===== config.mk =====
export PLATFORM = asap7
export DESIGN_NAME = otter_bus_router
export DESIGN_NICKNAME = d
export VERILOG_FILES = /design/src/rtl/otter_bus_pkg.sv /design/src/rtl/otter_addr_decode.sv /design/src/rtl/otter_bus_router.sv
export SDC_FILE = /design/constraint.sdc
export NUM_CORES = 1
export LEC_CHECK = 0
export ABC_AREA = 1
export BUFFER_PORTS_ARGS = -buffer_cell BUFx2_ASAP7_75t_R
export CAP_MARGIN = 20
export CORE_ASPECT_RATIO = 2
export CORE_MARGIN = 2
export CORE_UTILIZATION = 30
export CORNER = TC
export CTS_BUF_LIST = BUFx8_ASAP7_75t_R
export DETAILED_ROUTE_END_ITERATION = 7
export GPL_ROUTABILITY_DRIVEN = 0
export GPL_TIMING_DRIVEN = 1
export PLACE_DENSITY_LB_ADDON = 0.3
export SYNTH_ARGS = -nofsm -noshare
export SYNTH_HDL_FRONTEND = slang
export SYNTH_SLANG_ARGS = --single-unit

===== constraint.sdc =====
# times in ps, capacitances in fF
create_clock -name clk -period 255 [get_ports clk]
set_input_delay 38.25 -clock clk [delete_from_list [all_inputs] [get_ports clk]]
set_output_delay 38.25 -clock clk [all_outputs]
set_load 1 [all_outputs]

===== src/rtl/otter_bus_pkg.sv =====
// ---------------------------------------------------------------------------
// otter_bus_pkg
// Shared types and constants for the OTTER system bus router.
//   router_state_t       : router FSM states
//   OTTER_SLV_BASE_DEF   : default slave base addresses (slave i in slice i)
//   OTTER_SLV_MASK_DEF   : default slave address masks  (slave i in slice i)
//   otter_idx_w()        : slave index width, $clog2(n) with a minimum of 1
//   slv_idx_t            : slave index type for the default 4-slave map
// ---------------------------------------------------------------------------
package otter_bus_pkg;

  typedef enum logic [2:0] {
    IDLE = 3'd0,
    REQ  = 3'd1,
    RESP = 3'd2,
    DONE = 3'd3,
    ERR  = 3'd4
  } router_state_t;

  localparam int unsigned OTTER_NUM_SLAVES_DEF = 4;

  // Slice 0 (least significant) belongs to slave 0:
  //   0: SRAM   0x0000_0000 / 64 KiB
  //   1: SRAM   0x0001_0000 / 64 KiB
  //   2: MMIO   0x1100_0000 /  4 KiB
  //   3: MMIO   0x1200_0000 /  4 KiB
  localparam logic [4*32-1:0] OTTER_SLV_BASE_DEF = {
    32'h1200_0000, 32'h1100_0000, 32'h0001_0000, 32'h0000_0000
  };
  localparam logic [4*32-1:0] OTTER_SLV_MASK_DEF = {
    32'hFFFF_F000, 32'hFFFF_F000, 32'hFFFF_0000, 32'hFFFF_0000
  };

  function automatic int unsigned otter_idx_w(input int unsigned n);
    return (n <= 1) ? 1 : $clog2(n);
  endfunction

  typedef logic [otter_idx_w(OTTER_NUM_SLAVES_DEF)-1:0] slv_idx_t;

endpackage


===== src/rtl/otter_addr_decode.sv =====
// ---------------------------------------------------------------------------
// otter_addr_decode
// Combinational priority address decoder. Slave i matches when
// (addr & mask_i) == base_i; if several windows match, the lowest index wins.
//   addr_i : request address
//   hit_o  : at least one window matched
//   idx_o  : index of the lowest matching slave (0 when no hit)
// ---------------------------------------------------------------------------
module otter_addr_decode
  import otter_bus_pkg::*;
#(
  parameter int unsigned NUM_SLAVES = 4,
  parameter int unsigned ADDR_W     = 32,
  parameter logic [NUM_SLAVES*ADDR_W-1:0] SLV_BASE = OTTER_SLV_BASE_DEF,
  parameter logic [NUM_SLAVES*ADDR_W-1:0] SLV_MASK = OTTER_SLV_MASK_DEF,
  parameter int unsigned IDX_W      = otter_idx_w(NUM_SLAVES)
) (
  input  logic [ADDR_W-1:0] addr_i,
  output logic              hit_o,
  output logic [IDX_W-1:0]  idx_o
);

  logic [NUM_SLAVES-1:0] match;

  genvar gi;
  generate
    for (gi = 0; gi < NUM_SLAVES; gi++) begin : g_win
      assign match[gi] =
        ((addr_i & SLV_MASK[gi*ADDR_W +: ADDR_W]) == SLV_BASE[gi*ADDR_W +: ADDR_W]);
    end
  endgenerate

  assign hit_o = |match;

  // Scan from the top down so the lowest matching index is the last writer.
  always_comb begin
    idx_o = '0;
    for (int i = NUM_SLAVES - 1; i >= 0; i--) begin
      if (match[i]) idx_o = IDX_W'(i);
    end
  end

endmodule


===== src/rtl/otter_bus_router.sv =====
// ---------------------------------------------------------------------------
// otter_bus_router
// Single-master, N-slave router for the OTTER system bus. One transaction
// may be outstanding. The request is registered on acceptance, forwarded to
// exactly one slave selected by base/mask decode, and the slave response is
// returned on a one-cycle m_rvalid strobe. Decode misses return m_err.
//
// Ports:
//   clk, rst                   clock, synchronous active-high reset
//   m_req/m_ready              master request handshake
//   m_addr/m_we/m_wdata/m_be   master request fields
//   m_rvalid/m_rdata/m_err     master response (rdata is 0 on writes/errors)
//   s_req                      one-hot slave request
//   s_addr/s_we/s_wdata/s_be   registered request, shared by all slaves
//   s_ready/s_rvalid/s_err     per-slave handshake and response flags
//   s_rdata                    per-slave read data, slave i in slice i
//
// Build option: define OTTER_ROUTER_TIMEOUT_EN to return an error once a
// slave has not responded within TIMEOUT_CYC cycles of entering REQ.
// Limitation: a stale response arriving during a later transaction to the
// same slave cannot be told apart from the real one.
// ---------------------------------------------------------------------------
module otter_bus_router
  import otter_bus_pkg::*;
#(
  parameter int unsigned NUM_SLAVES  = 4,
  parameter int unsigned ADDR_W      = 32,
  parameter int unsigned DATA_W      = 32,
  parameter logic [NUM_SLAVES*ADDR_W-1:0] SLV_BASE = OTTER_SLV_BASE_DEF,
  parameter logic [NUM_SLAVES*ADDR_W-1:0] SLV_MASK = OTTER_SLV_MASK_DEF,
  parameter int unsigned TIMEOUT_CYC = 255
) (
  input  logic                         clk,
  input  logic                         rst,
  // master side
  input  logic                         m_req,
  output logic                         m_ready,
  input  logic [ADDR_W-1:0]            m_addr,
  input  logic                         m_we,
  input  logic [DATA_W-1:0]            m_wdata,
  input  logic [DATA_W/8-1:0]          m_be,
  output logic                         m_rvalid,
  output logic [DATA_W-1:0]            m_rdata,
  output logic                         m_err,
  // slave side
  output logic [NUM_SLAVES-1:0]        s_req,
  output logic [ADDR_W-1:0]            s_addr,
  output logic                         s_we,
  output logic [DATA_W-1:0]            s_wdata,
  output logic [DATA_W/8-1:0]          s_be,
  input  logic [NUM_SLAVES-1:0]        s_ready,
  input  logic [NUM_SLAVES-1:0]        s_rvalid,
  input  logic [NUM_SLAVES*DATA_W-1:0] s_rdata,
  input  logic [NUM_SLAVES-1:0]        s_err
);

  localparam int unsigned IDX_W = otter_idx_w(NUM_SLAVES);

  router_state_t       state_q, state_d;
  logic [ADDR_W-1:0]   addr_q;
  logic                we_q;
  logic [DATA_W-1:0]   wdata_q;
  logic [DATA_W/8-1:0] be_q;
  logic [IDX_W-1:0]    sel_q;
  logic                hit_q;
  logic [DATA_W-1:0]   rdata_q;
  logic                err_q;

  logic                dec_hit;
  logic [IDX_W-1:0]    dec_idx;
  logic                accept;
  logic                capture;
  logic                req_active;
  logic                timeout_hit;

  otter_addr_decode #(
    .NUM_SLAVES (NUM_SLAVES),
    .ADDR_W     (ADDR_W),
    .SLV_BASE   (SLV_BASE),
    .SLV_MASK   (SLV_MASK),
    .IDX_W      (IDX_W)
  ) u_decode (
    .addr_i (m_addr),
    .hit_o  (dec_hit),
    .idx_o  (dec_idx)
  );

  assign accept = (state_q == IDLE) && m_req;

  // The decode result is registered with the request and acted on in REQ:
  // a miss leaves REQ straight for ERR without ever raising s_req, which
  // puts the error strobe two cycles after acceptance.
  assign req_active = (state_q == REQ) && hit_q;

  // Response capture also covers s_rvalid arriving together with s_ready.
  assign capture = s_rvalid[sel_q] &&
                   ((req_active && s_ready[sel_q]) || (state_q == RESP));

`ifdef OTTER_ROUTER_TIMEOUT_EN
  localparam int unsigned CNT_W = (TIMEOUT_CYC < 2) ? 1 : $clog2(TIMEOUT_CYC + 1);

  logic [CNT_W-1:0] cnt_q;
  logic [CNT_W-1:0] cnt_inc;

  assign cnt_inc     = cnt_q + 1'b1;
  assign timeout_hit = (cnt_inc == CNT_W'(TIMEOUT_CYC));

  always_ff @(posedge clk) begin
    if (rst) begin
      cnt_q <= '0;
    end else if (accept) begin
      cnt_q <= '0;
    end else if ((state_q == REQ) || (state_q == RESP)) begin
      cnt_q <= cnt_inc;
    end
  end
`else
  assign timeout_hit = 1'b0;
`endif

  always_comb begin
    state_d = state_q;
    case (state_q)
      IDLE: begin
        if (m_req) state_d = REQ;
      end
      REQ: begin
        if (!hit_q) begin
          state_d = ERR;
        end else if (s_ready[sel_q]) begin
          state_d = s_rvalid[sel_q] ? DONE : RESP;
        end else if (timeout_hit) begin
          state_d = ERR;
        end
      end
      RESP: begin
        if (s_rvalid[sel_q]) begin
          state_d = DONE;
        end else if (timeout_hit) begin
          state_d = ERR;
        end
      end
      DONE:    state_d = IDLE;
      ERR:     state_d = IDLE;
      default: state_d = IDLE;
    endcase
  end

  always_ff @(posedge clk) begin
    if (rst) begin
      state_q <= IDLE;
      addr_q  <= '0;
      we_q    <= 1'b0;
      wdata_q <= '0;
      be_q    <= '0;
      sel_q   <= '0;
      hit_q   <= 1'b0;
      rdata_q <= '0;
      err_q   <= 1'b0;
    end else begin
      state_q <= state_d;
      if (accept) begin
        addr_q  <= m_addr;
        we_q    <= m_we;
        wdata_q <= m_wdata;
        be_q    <= m_be;
        sel_q   <= dec_idx;
        hit_q   <= dec_hit;
      end
      if (capture) begin
        rdata_q <= s_rdata[sel_q*DATA_W +: DATA_W];
        err_q   <= s_err[sel_q];
      end
    end
  end

  genvar gi;
  generate
    for (gi = 0; gi < NUM_SLAVES; gi++) begin : g_sreq
      assign s_req[gi] = req_active && (sel_q == IDX_W'(gi));
    end
  endgenerate

  assign s_addr  = addr_q;
  assign s_we    = we_q;
  assign s_wdata = wdata_q;
  assign s_be    = be_q;

  assign m_ready  = (state_q == IDLE);
  assign m_rvalid = (state_q == DONE) || (state_q == ERR);
  assign m_err    = (state_q == ERR) || ((state_q == DONE) && err_q);
  assign m_rdata  = ((state_q == DONE) && !we_q && !err_q) ? rdata_q : '0;

endmodule


# Word-level counts from Yosys, hierarchy flattened
# Index checks and enable logic that the tools add are counted.
# totals
reg_bits	108
in_bits	212
elab_cells	62
# classes
magnitude_cmp	1
eq_ne	13
n_shift	1
muxes	17
n_reduce_logical	21
# op_table
op	count
128-bit by 8-bit indexed part select with 32-bit output	1
20-bit by 17-bit == test with 1-bit output, second input constant	2
32-bit zero test	1
32-bit two-way mux	1
16-bit by 1-bit == test with 1-bit output, second input constant	1
3-bit two-way mux	4
1-bit logical AND	11
3-bit case mux with 3 select lines	1
2-bit two-way mux	4
1-bit binary-select mux with 2-bit select	3
3-bit by 2-bit == test with 1-bit output, second input constant	2
2-bit == test, second input constant	2
1-bit two-way mux	4
4-bit OR reduction	1
3-bit by 1-bit == test with 1-bit output, second input constant	1
3-bit == test, second input constant	1
3-bit zero test	1
1-bit logical OR	3
2-bit by 3-bit < comparator with 1-bit output, second input constant	1
3-bit by 2-bit inequality test with 1-bit output, second input constant	1
3-bit AND reduction	1
2-bit by 1-bit == test with 1-bit output, second input constant	1
1-bit zero test	2
2-bit zero test	1
2 further kinds	2

# Depth between registers and ports, before layout
# Gate-level depths: netlist (run 1).
# depth
depth_word	6
mapped_depth	8
ltp_nobuf	8

# By module
# From an unflattened synthesis (run 1), not the netlist that was laid out.
# hier_totals
cells_unflattened	813
hier_area_um2	99.844
# by_module_without_submodules
mod	instances	cells_per_inst	area_per_inst_um2	seq_area_each_um2
otter_bus_router	1	776	95.791	31.493
otter_addr_decode	1	37	4.053	0.000

# Least setup slack after synthesis (run 1)
# Ideal clock, no wire load.
# synth_path
path_kind	flip-flop to flip-flop
from	register state_q[1]
to	register rdata_q[10]
t_arrival_ps	229.1
setup_slack_ps	4.4
path_stages_with_launch	8
period_less_slack_ps	250.6
path_cell_list	DFFHQNx1 > INVx3 > NOR3x1 > AOI21x1 > NOR2x2 > BUFx6f > NAND3x1 > AOI21x1
# synth_via
elab_chain_cells	5
# synth_rtl
item	line	source
start, declared	otter_bus_router.sv:59	router_state_t state_q, state_d;
start signal, assigned	otter_bus_router.sv:161	state_q <= state_d;
3-bit by 1-bit == test with 1-bit output	otter_bus_router.sv:93	assign req_active = (state_q == REQ) && hit_q;
1-bit logical AND	otter_bus_router.sv:93	
1-bit logical AND	otter_bus_router.sv:97	((req_active && s_ready[sel_q]) || (state_q == RESP));
1-bit logical OR (*)	otter_bus_router.sv:97	
1-bit logical AND (*)	otter_bus_router.sv:96	assign capture = s_rvalid[sel_q] &&
end signal, assigned	otter_bus_router.sv:171	rdata_q <= s_rdata[sel_q*DATA_W +: DATA_W];
end, declared	otter_bus_router.sv:66	logic [DATA_W-1:0] rdata_q;
# Every way passes the cells marked *; elsewhere a longest branch is shown, timed or not.
# A chain may end at the register's enable or synchronous reset.

# Worst setup path in the final report (run 1)
# layout_path
from	register state_q[1]
to	output m_rdata[4]
# layout_via
elab_chain_cells	4
# layout_rtl
item	line	source
3-bit by 2-bit == test with 1-bit output	otter_bus_router.sv:192	assign m_rdata = ((state_q == DONE) && !we_q && !err_q) ? rdata_q : '0;
1-bit logical AND (2 in a row)	otter_bus_router.sv:192	
32-bit two-way mux	otter_bus_router.sv:192	
end, declared	otter_bus_router.sv:43	output logic [DATA_W-1:0] m_rdata,
# Every way passes these cells.

==> results of run 1 <==
timing repair:
| item | 4_1_cts | 5_1_grt |
|---|---|---|
| pin swaps | 23 | 95 |
| setup buffers | 22 | 17 |
| gates cloned | 12 | 8 |
| endpoints found under the setup margin | 139 | 142 |
| resized for setup | 118 | 82 |
cell type report:
type | count | share of cell area (%)
timing repair inverter | 3 | 0.205
sequential | 108 | 22.2
clock buffer | 10 | 1.23
timing repair buffer | 414 | 27.9
multi-input combinational | 456 | 40.3
inverter | 123 | 4.03
clock inverter | 6 | 0.328
tap | 186 | 3.82
power by group through the flow:
| stage | clock network (mW) | logic (mW) | registers (mW) |
|---|---|---|---|
| floorplan | 0 | 0.721 | 0.699 |
| CTS | 0.337 | 1.14 | 0.679 |
| detailed placement | 0 | 0.943 | 0.702 |
| global placement | 0 | 0.944 | 0.701 |
| global route | 0.350 | 1.31 | 0.682 |
| finish | 0.327 | 1.26 | 0.678 |
layout by cell type (no fill, tap or decap), types with 15 or more instances in the layout:
| cell | n |
|---|---|
| BUFx12f | 18 |
| AND2x4 | 22 |
| AOI22x1 | 66 |
| AOI21x1 | 41 |
| NAND2x1 | 49 |
| BUFx6f | 66 |
| AND2x2 | 15 |
| BUFx3 | 33 |
| NOR2x1 | 18 |
| DFFHQNx1 | 107 |
| OAI21x1 | 40 |
| BUFx2 | 292 |
| OA21x2 | 139 |
| NAND3x2 | 29 |
| INVx1 | 115 |
per-stage QoR:
step	worst slack, ps	instance area, µm²
3_5_place_dp	-7.14	123
6_report	-48.1	142
3_3_place_gp	-4.60	123
5_1_grt	-58.3	142
2_1_floorplan	4.41	95.8
4_1_cts	-50.7	136
sequential cells by signal, summed over array words and instances, names as in the netlist:
register	count
state_q	3
s_we	1
s_wdata	32
s_be	4
s_addr	32
sel_q	2
err_q	1
hit_q	1
rdata_q	32
layer usage:
metal  vias up  track usage (%)  wire length (µm)
M7           -                0                 0
M2        4245             15.4              1140
M3         500             15.0              1520
M4          88             6.83               602
M1        3181                -                 -
M5           2             2.03               101
M6           0                0                 0
cells by family (layout without fill, tap and decap cells):
kind of cell           Yosys count  count (layout)  share of synthesized area [%]
AOI/OAI and AO/OA              290             290                           35.2
buffers and inverters          180             556                           13.1
and+or+nand+nor                166             166                           18.9
DFF                            108             108                           32.9
worst min-delay path, cell delays in order:
cell	delay, ps
BUFx2	15
OA21x2	22
OA21x2	15
worst paths after layout:
kind | startpoint | end | slack, ps | cells past startpoint
max | state_q[1] | m_rdata[4] | -48 | 5
min | m_wdata[8] | s_wdata[8] | 15 | 3
max reg2reg | state_q[0] | s_wdata[25] | -34 | 10
min reg2reg | rdata_q[18] | rdata_q[18] | 63 | 3
==> results by stage, run 1 <==
Routing:
- The total via count in the routed design is 8016.
- After detailed routing, the total wire length is 3.36 mm.
- The routed wirelength normalized by instance count is 2.57 µm.
- The DRC violations left is 0.
- The first TritonRoute pass finished after 4 iterations.
- The remaining antenna violation count after routing is 0.
- Using the TritonRoute via totals, the vias-per-cell ratio works out to 6.14.
- The number of violations reported at the end of detailed-routing iteration 0 is 71.

Synthesis:
- The number of warnings printed during yosys synthesis is 1.
- The count of state elements after synthesis is 108.
- The net count after synthesis is 956.
- The most used standard cell by instance count after synthesis is OA21x2.
- The async set or reset register ratio after synthesis is 0%.
- The cell count after synthesis is 744.
- The number of unique standard cell types used by synthesis is 30.
- The synthesized area is 95.8 µm².
- Of the synthesized area, sequential elements account for 32.9%.
- In the synthesized netlist the dominant register cell turns out to be DFFHQNx1.
- Yosys attributes the largest share of cell area to DFFHQNx1 33%, OA21x2 15%, AOI22x1 10%.
- The top cell type by total area after synthesis is DFFHQNx1.
- In the synthesized netlist, the cells that appear most often are 139 x OA21x2, 118 x INVx1, 108 x DFFHQNx1.
- Of the post-synthesis cell area, the dominant cell type holds 32.9%.
- The average cell area after synthesis is 0.129 µm².

STA:
- The maximum operating frequency is 3.30 GHz.
- The post-route minimum period is 303 ps.
- Dividing the final minimum period by the clock period gives 119%.
- The relative max-transition margin is 68.3%.
- The hold slack is 15.3 ps.
- At the pin with the least slew margin, the transition time is 101 ps.
- For the final database, setup skew stands at 3.50 ps.
- Summed over all failing endpoints, the final setup total negative slack is -3987 ps.
- The final number of max-transition violations is 0.
- Setup violations remaining at the end of the flow were counted as 142.
- The hold violation count in the final report is 0.
- Setup repair after global routing could not meet its margin everywhere.
- Across all setup checks in the final design, the least slack found is -48.1 ps.

Pwr:
- The cell leakage power is 145 nW.
- For this design the ratio of total power to cell area is 15900 mW/mm².
- The worst-case IR drop observed on VDD is 0.00396 V.
- The sequential group share of total power is 30.0%.
- The switching share of power is 38.8%.
- Summed over all nets, the switching power comes to 0.879 mW.
- The combinational fraction of design power is 55.6%.
- The overall power of the completed layout is 2.26 mW.
- The share of total power in the clock network is 14.4%.
- The internal power of the cells totals 1.38 mW.

Floorplanning:
- The vertical extent of the die is 29.3 µm.
- The count of boundary I/O pins is 320.
- The area enclosed by the die boundary is 487 µm².
- Once the floorplan was initialized, standard cells occupied 30.3% of the core.
- The row count is 93.
- Measured along the x axis, the die boundary spans 16.6 µm.
- The floorplan core area is 316 µm².

Finish:
- The area overhead of the layout relative to synthesis is 48.2%.
- In the final layout, flip-flops and latches occupy 31.5 µm².
- Summing all multi-input logic gate instances after layout gives 57.3 µm².
- Fill cells in the final layout number 1572.
- The post-route non-filler standard cell count is 1306.
- The number of inserted diodes is 0.
- At the end of the flow the core is filled with cells to 45.0%.
- For this run, the post-layout net count is 1327.
- The ratio of cells with drive above 1 in the final layout is 58.9%.

Outcome:
- The run finished, with violations left.
- The checks that failed: negative setup slack.

Critical path:
- The longest individual stage delay on the worst path is 62 ps.
- The setup path with the least slack is of type reg -> out.
- The critical path required time is 217 ps.
- STA classifies the critical path startpoint as a register.
- Data on the critical path arrives at its endpoint at 265 ps.
- The kind of end point of the critical path is a primary output.
- In this design, the largest share of critical-path delay is due to simple AND/OR/NAND/NOR gates.
- The most numerous cell type found on the critical path is BUFx6f.
- The largest individual stage delay along the critical path comes from the cell DFFHQNx1.
- The maximum fanout count along the critical path is 6.
- Traced cell by cell, the critical path runs through INVx3 > AND5x2 > BUFx6f > AND2x4 > BUFx6f.
- The number of buffers and inverters on the critical path is 3.

Place:
- The cell total after placement is 1236.
- After legalization and detailed placement, the total HPWL measured 2.61 mm.
- Buffers placed on the I/O ports in this run total 319.

Clock network:
- CTS built an H-tree with a depth of 3.
- The latest clock arrival within the worst-skew pair is 58 ps.
- The CTS tree is done.
- In this run the deepest clock path goes through 2 buffers.
- The CTS sink count is 108.
- Clock tree synthesis inserted a total of 9 buffers.
- Clock-pin slew was measured on the worst setup and hold paths at 22 ps.
- The CTS root buffer is BUFx8.
- Hold repair after CTS inserted 0 buffers.

GRT:
- The largest net degree at the start of global routing is 42.
- The total track usage is 7.98%.
- The via count of the first global-routing pass is 7456.
- The wire length of the first global-routing pass is 4.78 mm.
- The total overflow left after global routing is 0.

Flow run:
- The number of max-capacitance violations reported is 0.

Hold path:
- The worst hold path belongs to the class in -> reg.
No activity file was read; power rests on OpenSTA's default activity.
==> run 2: changes to the inputs <==
SYNTH_HIERARCHICAL = 1   (was unset)
SYNTH_MINIMUM_KEEP_SIZE = 0   (was unset)
==> results by stage, run 2 <==
STA:
- The part of the cycle the worst path needs is 115% (was 119%).
- The maximum operating frequency is 3.41 GHz (was 3.30 GHz).
- The worst setup skew after layout is 4.71 ps (was 3.50 ps).
- The final number of max-transition violations is 0 (unchanged).
- Setup repair after global routing missed its margin: true (unchanged).
- The worst path setup slack after routing came to -38.5 ps (was -48.1 ps).
- The relative max-transition margin was 49.1% (was 68.3%).
- The hold violation count in the final report is 0 (unchanged).
- The post-route minimum period is 294 ps (was 303 ps).
- The count of final setup violators is 144 (was 142).
- The slew at the pin closest to its max-slew limit is 163 ps (was 101 ps).

Synthesis:
- Largest cells by area after synthesis: DFFHQNx1 32%, NAND2x1 16%, OA211x2 8.4% (was DFFHQNx1 33%, OA21x2 15%, AOI22x1 10%).
- The cell count after synthesis came to 813 (was 744).
- The count of state elements after synthesis is 108 (unchanged).
- The number of unique standard cell types used by synthesis is 28 (was 30).
- The area fraction in compound gates after synthesis was 26.0% (was 35.2%).
- The share of the synthesized netlist area taken by xor and xnor gates is 0% (unchanged).
- The synthesized area was 99.8 µm² (was 95.8 µm²).
- The adder and majority cell fraction of the synthesized area is 0% (unchanged).
- The share of synthesized cell area in and, or, nand and nor gates is 30.9% (was 18.9%).
- The predominant post-synthesis flop cell was DFFHQNx1 (unchanged).
- The sequential fraction of the synthesis area is 31.5% (was 32.9%).
- The async set or reset register ratio after synthesis is 0% (unchanged).
- The net count after synthesis is 1025 (was 956).
- Most common library cells after synthesis: 186 x NAND2x1, 115 x INVx1, 108 x DFFHQNx1 (was 139 x OA21x2, 118 x INVx1, 108 x DFFHQNx1).
- The main combinational cell family by area after synthesis was simple AND/OR/NAND/NOR gates (was compound AO/OA/AOI/OAI gates).
- The number of warnings printed during yosys synthesis is 33 (was 1).
- The top cell type by total area after synthesis is DFFHQNx1 (unchanged).
- The fraction of post-synthesis cell area in the top cell type by area came to 31.5% (was 32.9%).
- The most used standard cell by instance count after synthesis is NAND2x1 (was OA21x2).
- The average cell area after synthesis was 0.123 µm² (was 0.129 µm²).

Clock network:
- The CTS root buffer is BUFx8 (unchanged).
- The number of buffers on the longest clock path came to 2 (unchanged).
- The latest clock arrival within the worst-skew pair was 60 ps (was 58 ps).
- The number of levels in the clock H-tree came to 3 (unchanged).
- The CTS tree is done (unchanged).
- The CTS sink count was 108 (unchanged).
- The clock-pin slew on the worst setup and hold paths was 24 ps (was 22 ps).
- The number of buffers created by CTS was 9 (unchanged).

Pwr:
- The overall power of the completed layout came to 1.69 mW (was 2.26 mW).
- The maximum VDD drop is 0.00361 V (was 0.00396 V).
- The combinational fraction of design power is 43.1% (was 55.6%).
- The share of total power in the clock network came to 21.3% (was 14.4%).
- The power per cell area is 11200 mW/mm² (was 15900 mW/mm²).
- The switching share of power is 36.2% (was 38.8%).
- The total internal power was 1.08 mW (was 1.38 mW).
- The reported net switching power is 0.613 mW (was 0.879 mW).
- The cell leakage power is 150 nW (was 145 nW).
- The sequential group share of total power is 35.6% (was 30.0%).

Routing:
- The number of detailed-routing iterations run before antenna repair is 4 (unchanged).
- The routed wire length came to 3.46 mm (was 3.36 mm).
- The DRC violations left is 0 (unchanged).
- The number of violations reported at the end of detailed-routing iteration 0 is 136 (was 71).
- The total via count in the routed design is 8599 (was 8016).
- The routed wirelength normalized by instance count is 2.44 µm (was 2.57 µm).
- The via count normalized by instance count is 6.08 (was 6.14).
- The remaining antenna violation count after routing is 0 (unchanged).

Floorplanning:
- The initial cell density of the core is 30.7% (was 30.3%).
- The floorplan core area came to 325 µm² (was 316 µm²).
- The vertical extent of the die is 29.8 µm (was 29.3 µm).
- The area enclosed by the die boundary was 504 µm² (was 487 µm²).
- The horizontal extent of the die came to 16.9 µm (was 16.6 µm).
- The count of boundary I/O pins is 320 (unchanged).
- The row count is 94 (was 93).

Critical path:
- The critical path required time was 217 ps (about the same).
- The type of the worst setup path is reg -> out (unchanged).
- The critical path data arrival time came to 255 ps (was 265 ps).
- The kind of end point of the critical path was a primary output (unchanged).
- The maximum fanout count along the critical path is 14 (was 6).
- The startpoint type of the worst setup path is a register (unchanged).

Hold path:
- The worst hold path class is in -> reg (unchanged).

GRT:
- The routing usage on M4 is 5.76% (was 6.83%).
- The via count of the first global-routing pass is 8202 (was 7456).
- The total track usage was 7.85% (was 7.98%).
- The layer with the highest usage was M3 (was M2).
- The total global routing overflow is 0 (unchanged).
- The M3 usage in global routing is 14.6% (was 15.0%).
- The largest net degree at the start of global routing was 35 (was 42).
- The M2 global-route usage was 14.4% (was 15.4%).
- The wire length of the first global-routing pass is 4.83 mm (was 4.78 mm).

Outcome:
- Violations in the final reports: negative setup slack (unchanged).
- Run status: finished with violations (unchanged).

Finish:
- Commonest cells after routing, fill and taps aside: 325 x BUFx2, 167 x NAND2x1, 111 x INVx1, 106 x DFFHQNx1, 72 x OA211x2 (was 292 x BUFx2, 139 x OA21x2, 115 x INVx1, 107 x DFFHQNx1).
- The area overhead of the layout relative to synthesis was 52.1% (was 48.2%).
- The core occupancy in the finished layout was 46.7% (was 45.0%).
- The ratio of cells with drive above 1 in the final layout is 54.5% (was 58.9%).
- The number of inserted diodes was 0 (unchanged).
- The leading cell type in the layout, fill and taps excluded is BUFx2 (unchanged).
- The layout net count came to 1434 (was 1327).

Place:
- The HPWL after detailed placement is 2.64 mm (was 2.61 mm).
- The count of buffers from port buffering is 319 (unchanged).

Flow run:
- The number of max-capacitance violations reported was 0 (unchanged).
## run 2: cell type report
type / instances / area (µm²)
Inverter: 119 / 5.42
Clock inverter: 7 / 1.50
Fill cell: 1660 / 173
Timing Repair Buffer: 460 / 44.0
Sequential cell: 108 / 31.5
Clock buffer: 9 / 1.57
Multi-Input combinational cell: 524 / 62.3
Tap cell: 188 / 5.48
## run 2: cell families after synthesis
logic type | after synthesis
and+or+nand+nor | 301
AOI/OAI and AO/OA | 223
buffers and inverters | 181
DFF | 108
## run 2: worst max-delay path, cell delays in order (launching register included)
cell      delay (ps)
DFFHQNx1          60
INVx2             15
AND5x2            48
BUFx6f            26
AND2x2            23
BUFx2             18
## run 2: layer usage
metal | part of all wire, % | wire length (µm) | vias up
M6 | 0 | 0 | 6
M3 | 45 | 1560 | 549
M4 | 15 | 504 | 157
M1 | - | - | 3431
M2 | 33 | 1130 | 4448
M5 | 7.4 | 257 | 8
M7 | 0 | 0 | -
## run 2: worst paths after layout
check,startpoint,to,slack (ps),depth (start not counted)
setup reg to reg,sel_q[0],rdata_q[23],-30,11
hold / removal,m_addr[3],s_addr[3],7,2
hold reg to reg,rdata_q[4],rdata_q[4],63,3
setup / recovery,state_q[0],m_rdata[25],-39,5
## run 2: metrics by stage
stage	TNS [ps]	std cells	hold WS (ps)	cell area (µm²)	setup WS, ps
finish	-3484	1415	7.09	152	-38.5
global route	-5069	1415	1.06	152	-50.9
CTS	-2893	1375	2.21	143	-45.4
detailed placement	-118	1317	62.9	130	-5.35
global placement	-49.9	1317	62.6	130	-2.96
floorplan	0	813	57.7	99.8	3.68
## run 2: repair_timing
action	4_1_cts	5_1_grt
gates resized for setup	84	78
pin swaps	48	42
endpoints found under the setup margin	84	141
hold endpoints to repair	0	14
setup buffers	31	15
hold buffers	0	14
gates cloned	11	14
## run 2: power by group through the flow
stage	clock network (mW)	registers (mW)	logic, mW
after floorplan	0	0.617	0.377
after global placement	0	0.623	0.550
after detailed placement	0	0.623	0.551
after CTS	0.367	0.600	0.649
after global routing	0.383	0.606	0.763
final	0.361	0.603	0.731
==> run 3: changes to the inputs <==
CORE_UTILIZATION = 46   (was 30)
SKIP_LAST_GASP = 1   (was unset)
==> results by stage, run 3 (synthesis results as in run 2) <==
Routing:
- The number of detailed-routing iterations run before antenna repair is 4 (unchanged).
- The number of violations reported at the end of detailed-routing iteration 0 is 160 (was 136).
- The remaining antenna violation count after routing is 0 (unchanged).
- The wire length on M3 came to 1.61 mm (was 1.56 mm).
- The routed length on M2 came to 939 µm (was 1.13 mm).
- The DRC violations left is 0 (unchanged).
- The M4 routed wirelength is 477 µm (was 504 µm).
- The total via count in the routed design came to 8710 (was 8599).
- The routed wirelength normalized by instance count came to 2.43 µm (was 2.44 µm).
- The routed wire length is 3.31 mm (was 3.46 mm).
- The via count normalized by instance count is 6.40 (was 6.08).

Floorplanning:
- The vertical extent of the die is 24.8 µm (was 29.8 µm).
- The count of boundary I/O pins is 320 (unchanged).
- The initial cell density of the core came to 47.2% (was 30.7%).
- The row count is 76 (was 94).
- The area enclosed by the die boundary was 358 µm² (was 504 µm²).
- The floorplan core area was 212 µm² (was 325 µm²).
- The horizontal extent of the die is 14.4 µm (was 16.9 µm).

Place:
- The HPWL after detailed placement is 2.46 mm (was 2.64 mm).
- The cell total after placement is 1271 (was 1317).
- The count of buffers from port buffering is 319 (unchanged).
- The worst-case setup slack after placement is -9.63 ps (was -5.35 ps).
- The post-placement cell area was 128 µm² (was 130 µm²).

Critical path:
- The cell with the biggest individual delay on the critical path is DFFHQNx1 (unchanged).
- The maximum fanout count along the critical path is 10 (was 14).
- The reg-to-reg setup timing slack is -32 ps (was -30 ps).
- Ordered cell list for the critical path: BUFx6f > AND5x2 > BUFx6f > AND2x2 > BUFx2 (was INVx2 > AND5x2 > BUFx6f > AND2x2 > BUFx2).
- The kind of end point of the critical path is a primary output (unchanged).
- The most frequent cell on the critical path is BUFx6f.
- The startpoint type of the worst setup path is a register (unchanged).
- The type of the worst setup path is reg -> out (unchanged).
- The critical path required time was 217 ps (about the same).
- The critical path data arrival time is 262 ps (was 255 ps).
- The longest individual stage delay on the worst path is 61 ps (was 60 ps).

Clock network:
- The number of buffers on the longest clock path is 2 (unchanged).
- The CTS sink count is 108 (unchanged).
- The latest clock arrival within the worst-skew pair was 60 ps (about the same).
- The CTS root buffer is BUFx8 (unchanged).
- The hold buffer count at CTS is 0 (unchanged).
- The number of levels in the clock H-tree was 3 (unchanged).
- The number of buffers created by CTS is 9 (unchanged).
- The CTS tree was done (unchanged).
- The clock-pin slew on the worst setup and hold paths is 22 ps (was 24 ps).

STA:
- The post-route minimum period is 300 ps (was 294 ps).
- The worst path setup slack after routing is -45.2 ps (was -38.5 ps).
- The slew at the pin closest to its max-slew limit was 114 ps (was 163 ps).
- The relative max-transition margin is 64.5% (was 49.1%).
- The final number of max-transition violations is 0 (unchanged).
- The hold slack is 8.41 ps (was 7.09 ps).
- The maximum operating frequency is 3.33 GHz (was 3.41 GHz).
- The worst setup skew after layout came to 5.78 ps (was 4.71 ps).
- The part of the cycle the worst path needs was 118% (was 115%).
- Setup repair after global routing missed its margin: true (unchanged).
- The hold violation count in the final report came to 0 (unchanged).
- The count of final setup violators is 144 (unchanged).

Finish:
- The area overhead of the layout relative to synthesis came to 49.5% (was 52.1%).
- The post-route standard cell area excluding fillers is 149 µm² (was 152 µm²).
- The layout net count is 1416 (was 1434).
- The ratio of cells with drive above 1 in the final layout is 53.9% (was 54.5%).
- The number of inserted diodes came to 0 (unchanged).
- Commonest cells after routing, fill and taps aside: 317 x BUFx2, 154 x NAND2x1, 111 x INVx1, 105 x DFFHQNx1, 72 x OA211x2 (was 325 x BUFx2, 167 x NAND2x1, 111 x INVx1, 106 x DFFHQNx1, 72 x OA211x2).
- The core occupancy in the finished layout is 70.5% (was 46.7%).
- The footprint of the flip-flops and latches was 31.5 µm² (about the same).
- The leading cell type in the layout, fill and taps excluded was BUFx2 (unchanged).
- The filler cell count in the final layout came to 1089 (was 1660).
- The post-route non-filler standard cell count is 1361 (was 1415).
- The combined area of the multi-input logic cells was 61.3 µm² (was 62.3 µm²).

Pwr:
- The maximum VDD drop came to 0.00444 V (was 0.00361 V).
- The sequential group share of total power is 35.6% (about the same).
- The combinational fraction of design power was 44.5% (was 43.1%).
- The cell leakage power is 149 nW (was 150 nW).
- The switching share of power came to 34.4% (was 36.2%).
- The total internal power came to 1.12 mW (was 1.08 mW).
- The reported net switching power was 0.586 mW (was 0.613 mW).
- The power per cell area came to 11400 mW/mm² (was 11200 mW/mm²).
- The share of total power in the clock network is 19.8% (was 21.3%).

GRT:
- The total track usage is 10.4% (was 7.85%).
- The total global routing overflow was 0 (unchanged).
- The via count of the first global-routing pass came to 8213 (was 8202).
- The wire length of the first global-routing pass is 4.64 mm (was 4.83 mm).
- The largest net degree at the start of global routing is 42 (was 35).

Hold path:
- The worst hold path class is in -> reg (unchanged).

Outcome:
- Violations in the final reports: negative setup slack (unchanged).
- Run status: finished with violations (unchanged).

Flow run:
- The number of max-capacitance violations reported is 0 (unchanged).
run 3: repair_timing:
item                                    4_1_cts  5_1_grt
setup buffers                                30       18
pin swaps                                    17       25
hold endpoints to repair                      0        0
endpoints found under the setup margin      126      144
resized for setup                            47      104
gates cloned                                 14       17
run 3: worst max-delay path: cells and delay by family, from the launching register on:
| kind | cells | cell delay, ps |
|---|---|---|
| AND/OR/NAND/NOR | 2 | 71 |
| buffers and inverters | 3 | 69 |
| flip-flops | 1 | 61 |
run 3: metal layers:
metal / global-route usage, % / share of wire [%]
M2: 17.3 / 28
M3: 20.9 / 48
M4: 7.05 / 14
M5: 5.76 / 8.8
M6: 0 / 0
M7: 0 / 0
run 3: final cells by class:
type | count | area share [%]
well taps | 152 | 2.97
flip-flops and latches | 108 | 21.1
repair buffers | 442 | 29.6
clock buffers | 10 | 1.17
inverters | 119 | 3.65
multi-input cells | 524 | 41.1
clock inverters | 6 | 0.391
run 3: final timing paths:
check | start | end | cells after the start
worst max-delay path | state_q[2] | m_rdata[31] | 5
worst min-delay path | m_be[0] | s_be[0] | 2
worst max register to register | state_q[2] | sel_q[0] | 10
worst min register to register | rdata_q[6] | rdata_q[6] | 3
run 3: per-stage QoR:
| stage | TNS (ps) | power, mW |
|---|---|---|
| 2_1_floorplan | 0 | 0.994 |
| 3_3_place_gp | -108 | 1.16 |
| 3_5_place_dp | -282 | 1.16 |
| 4_1_cts | -2636 | 1.58 |
| 5_1_grt | -4716 | 1.75 |
| 6_report | -3696 | 1.70 |
run 3: power by group through the flow:
stage	Combinational [mW]	Sequential, mW	Clock (mW)
after CTS	0.643	0.602	0.340
after global placement	0.535	0.623	0
after global routing	0.787	0.609	0.356
final	0.758	0.607	0.338
after detailed placement	0.538	0.623	0
after floorplan	0.377	0.617	0
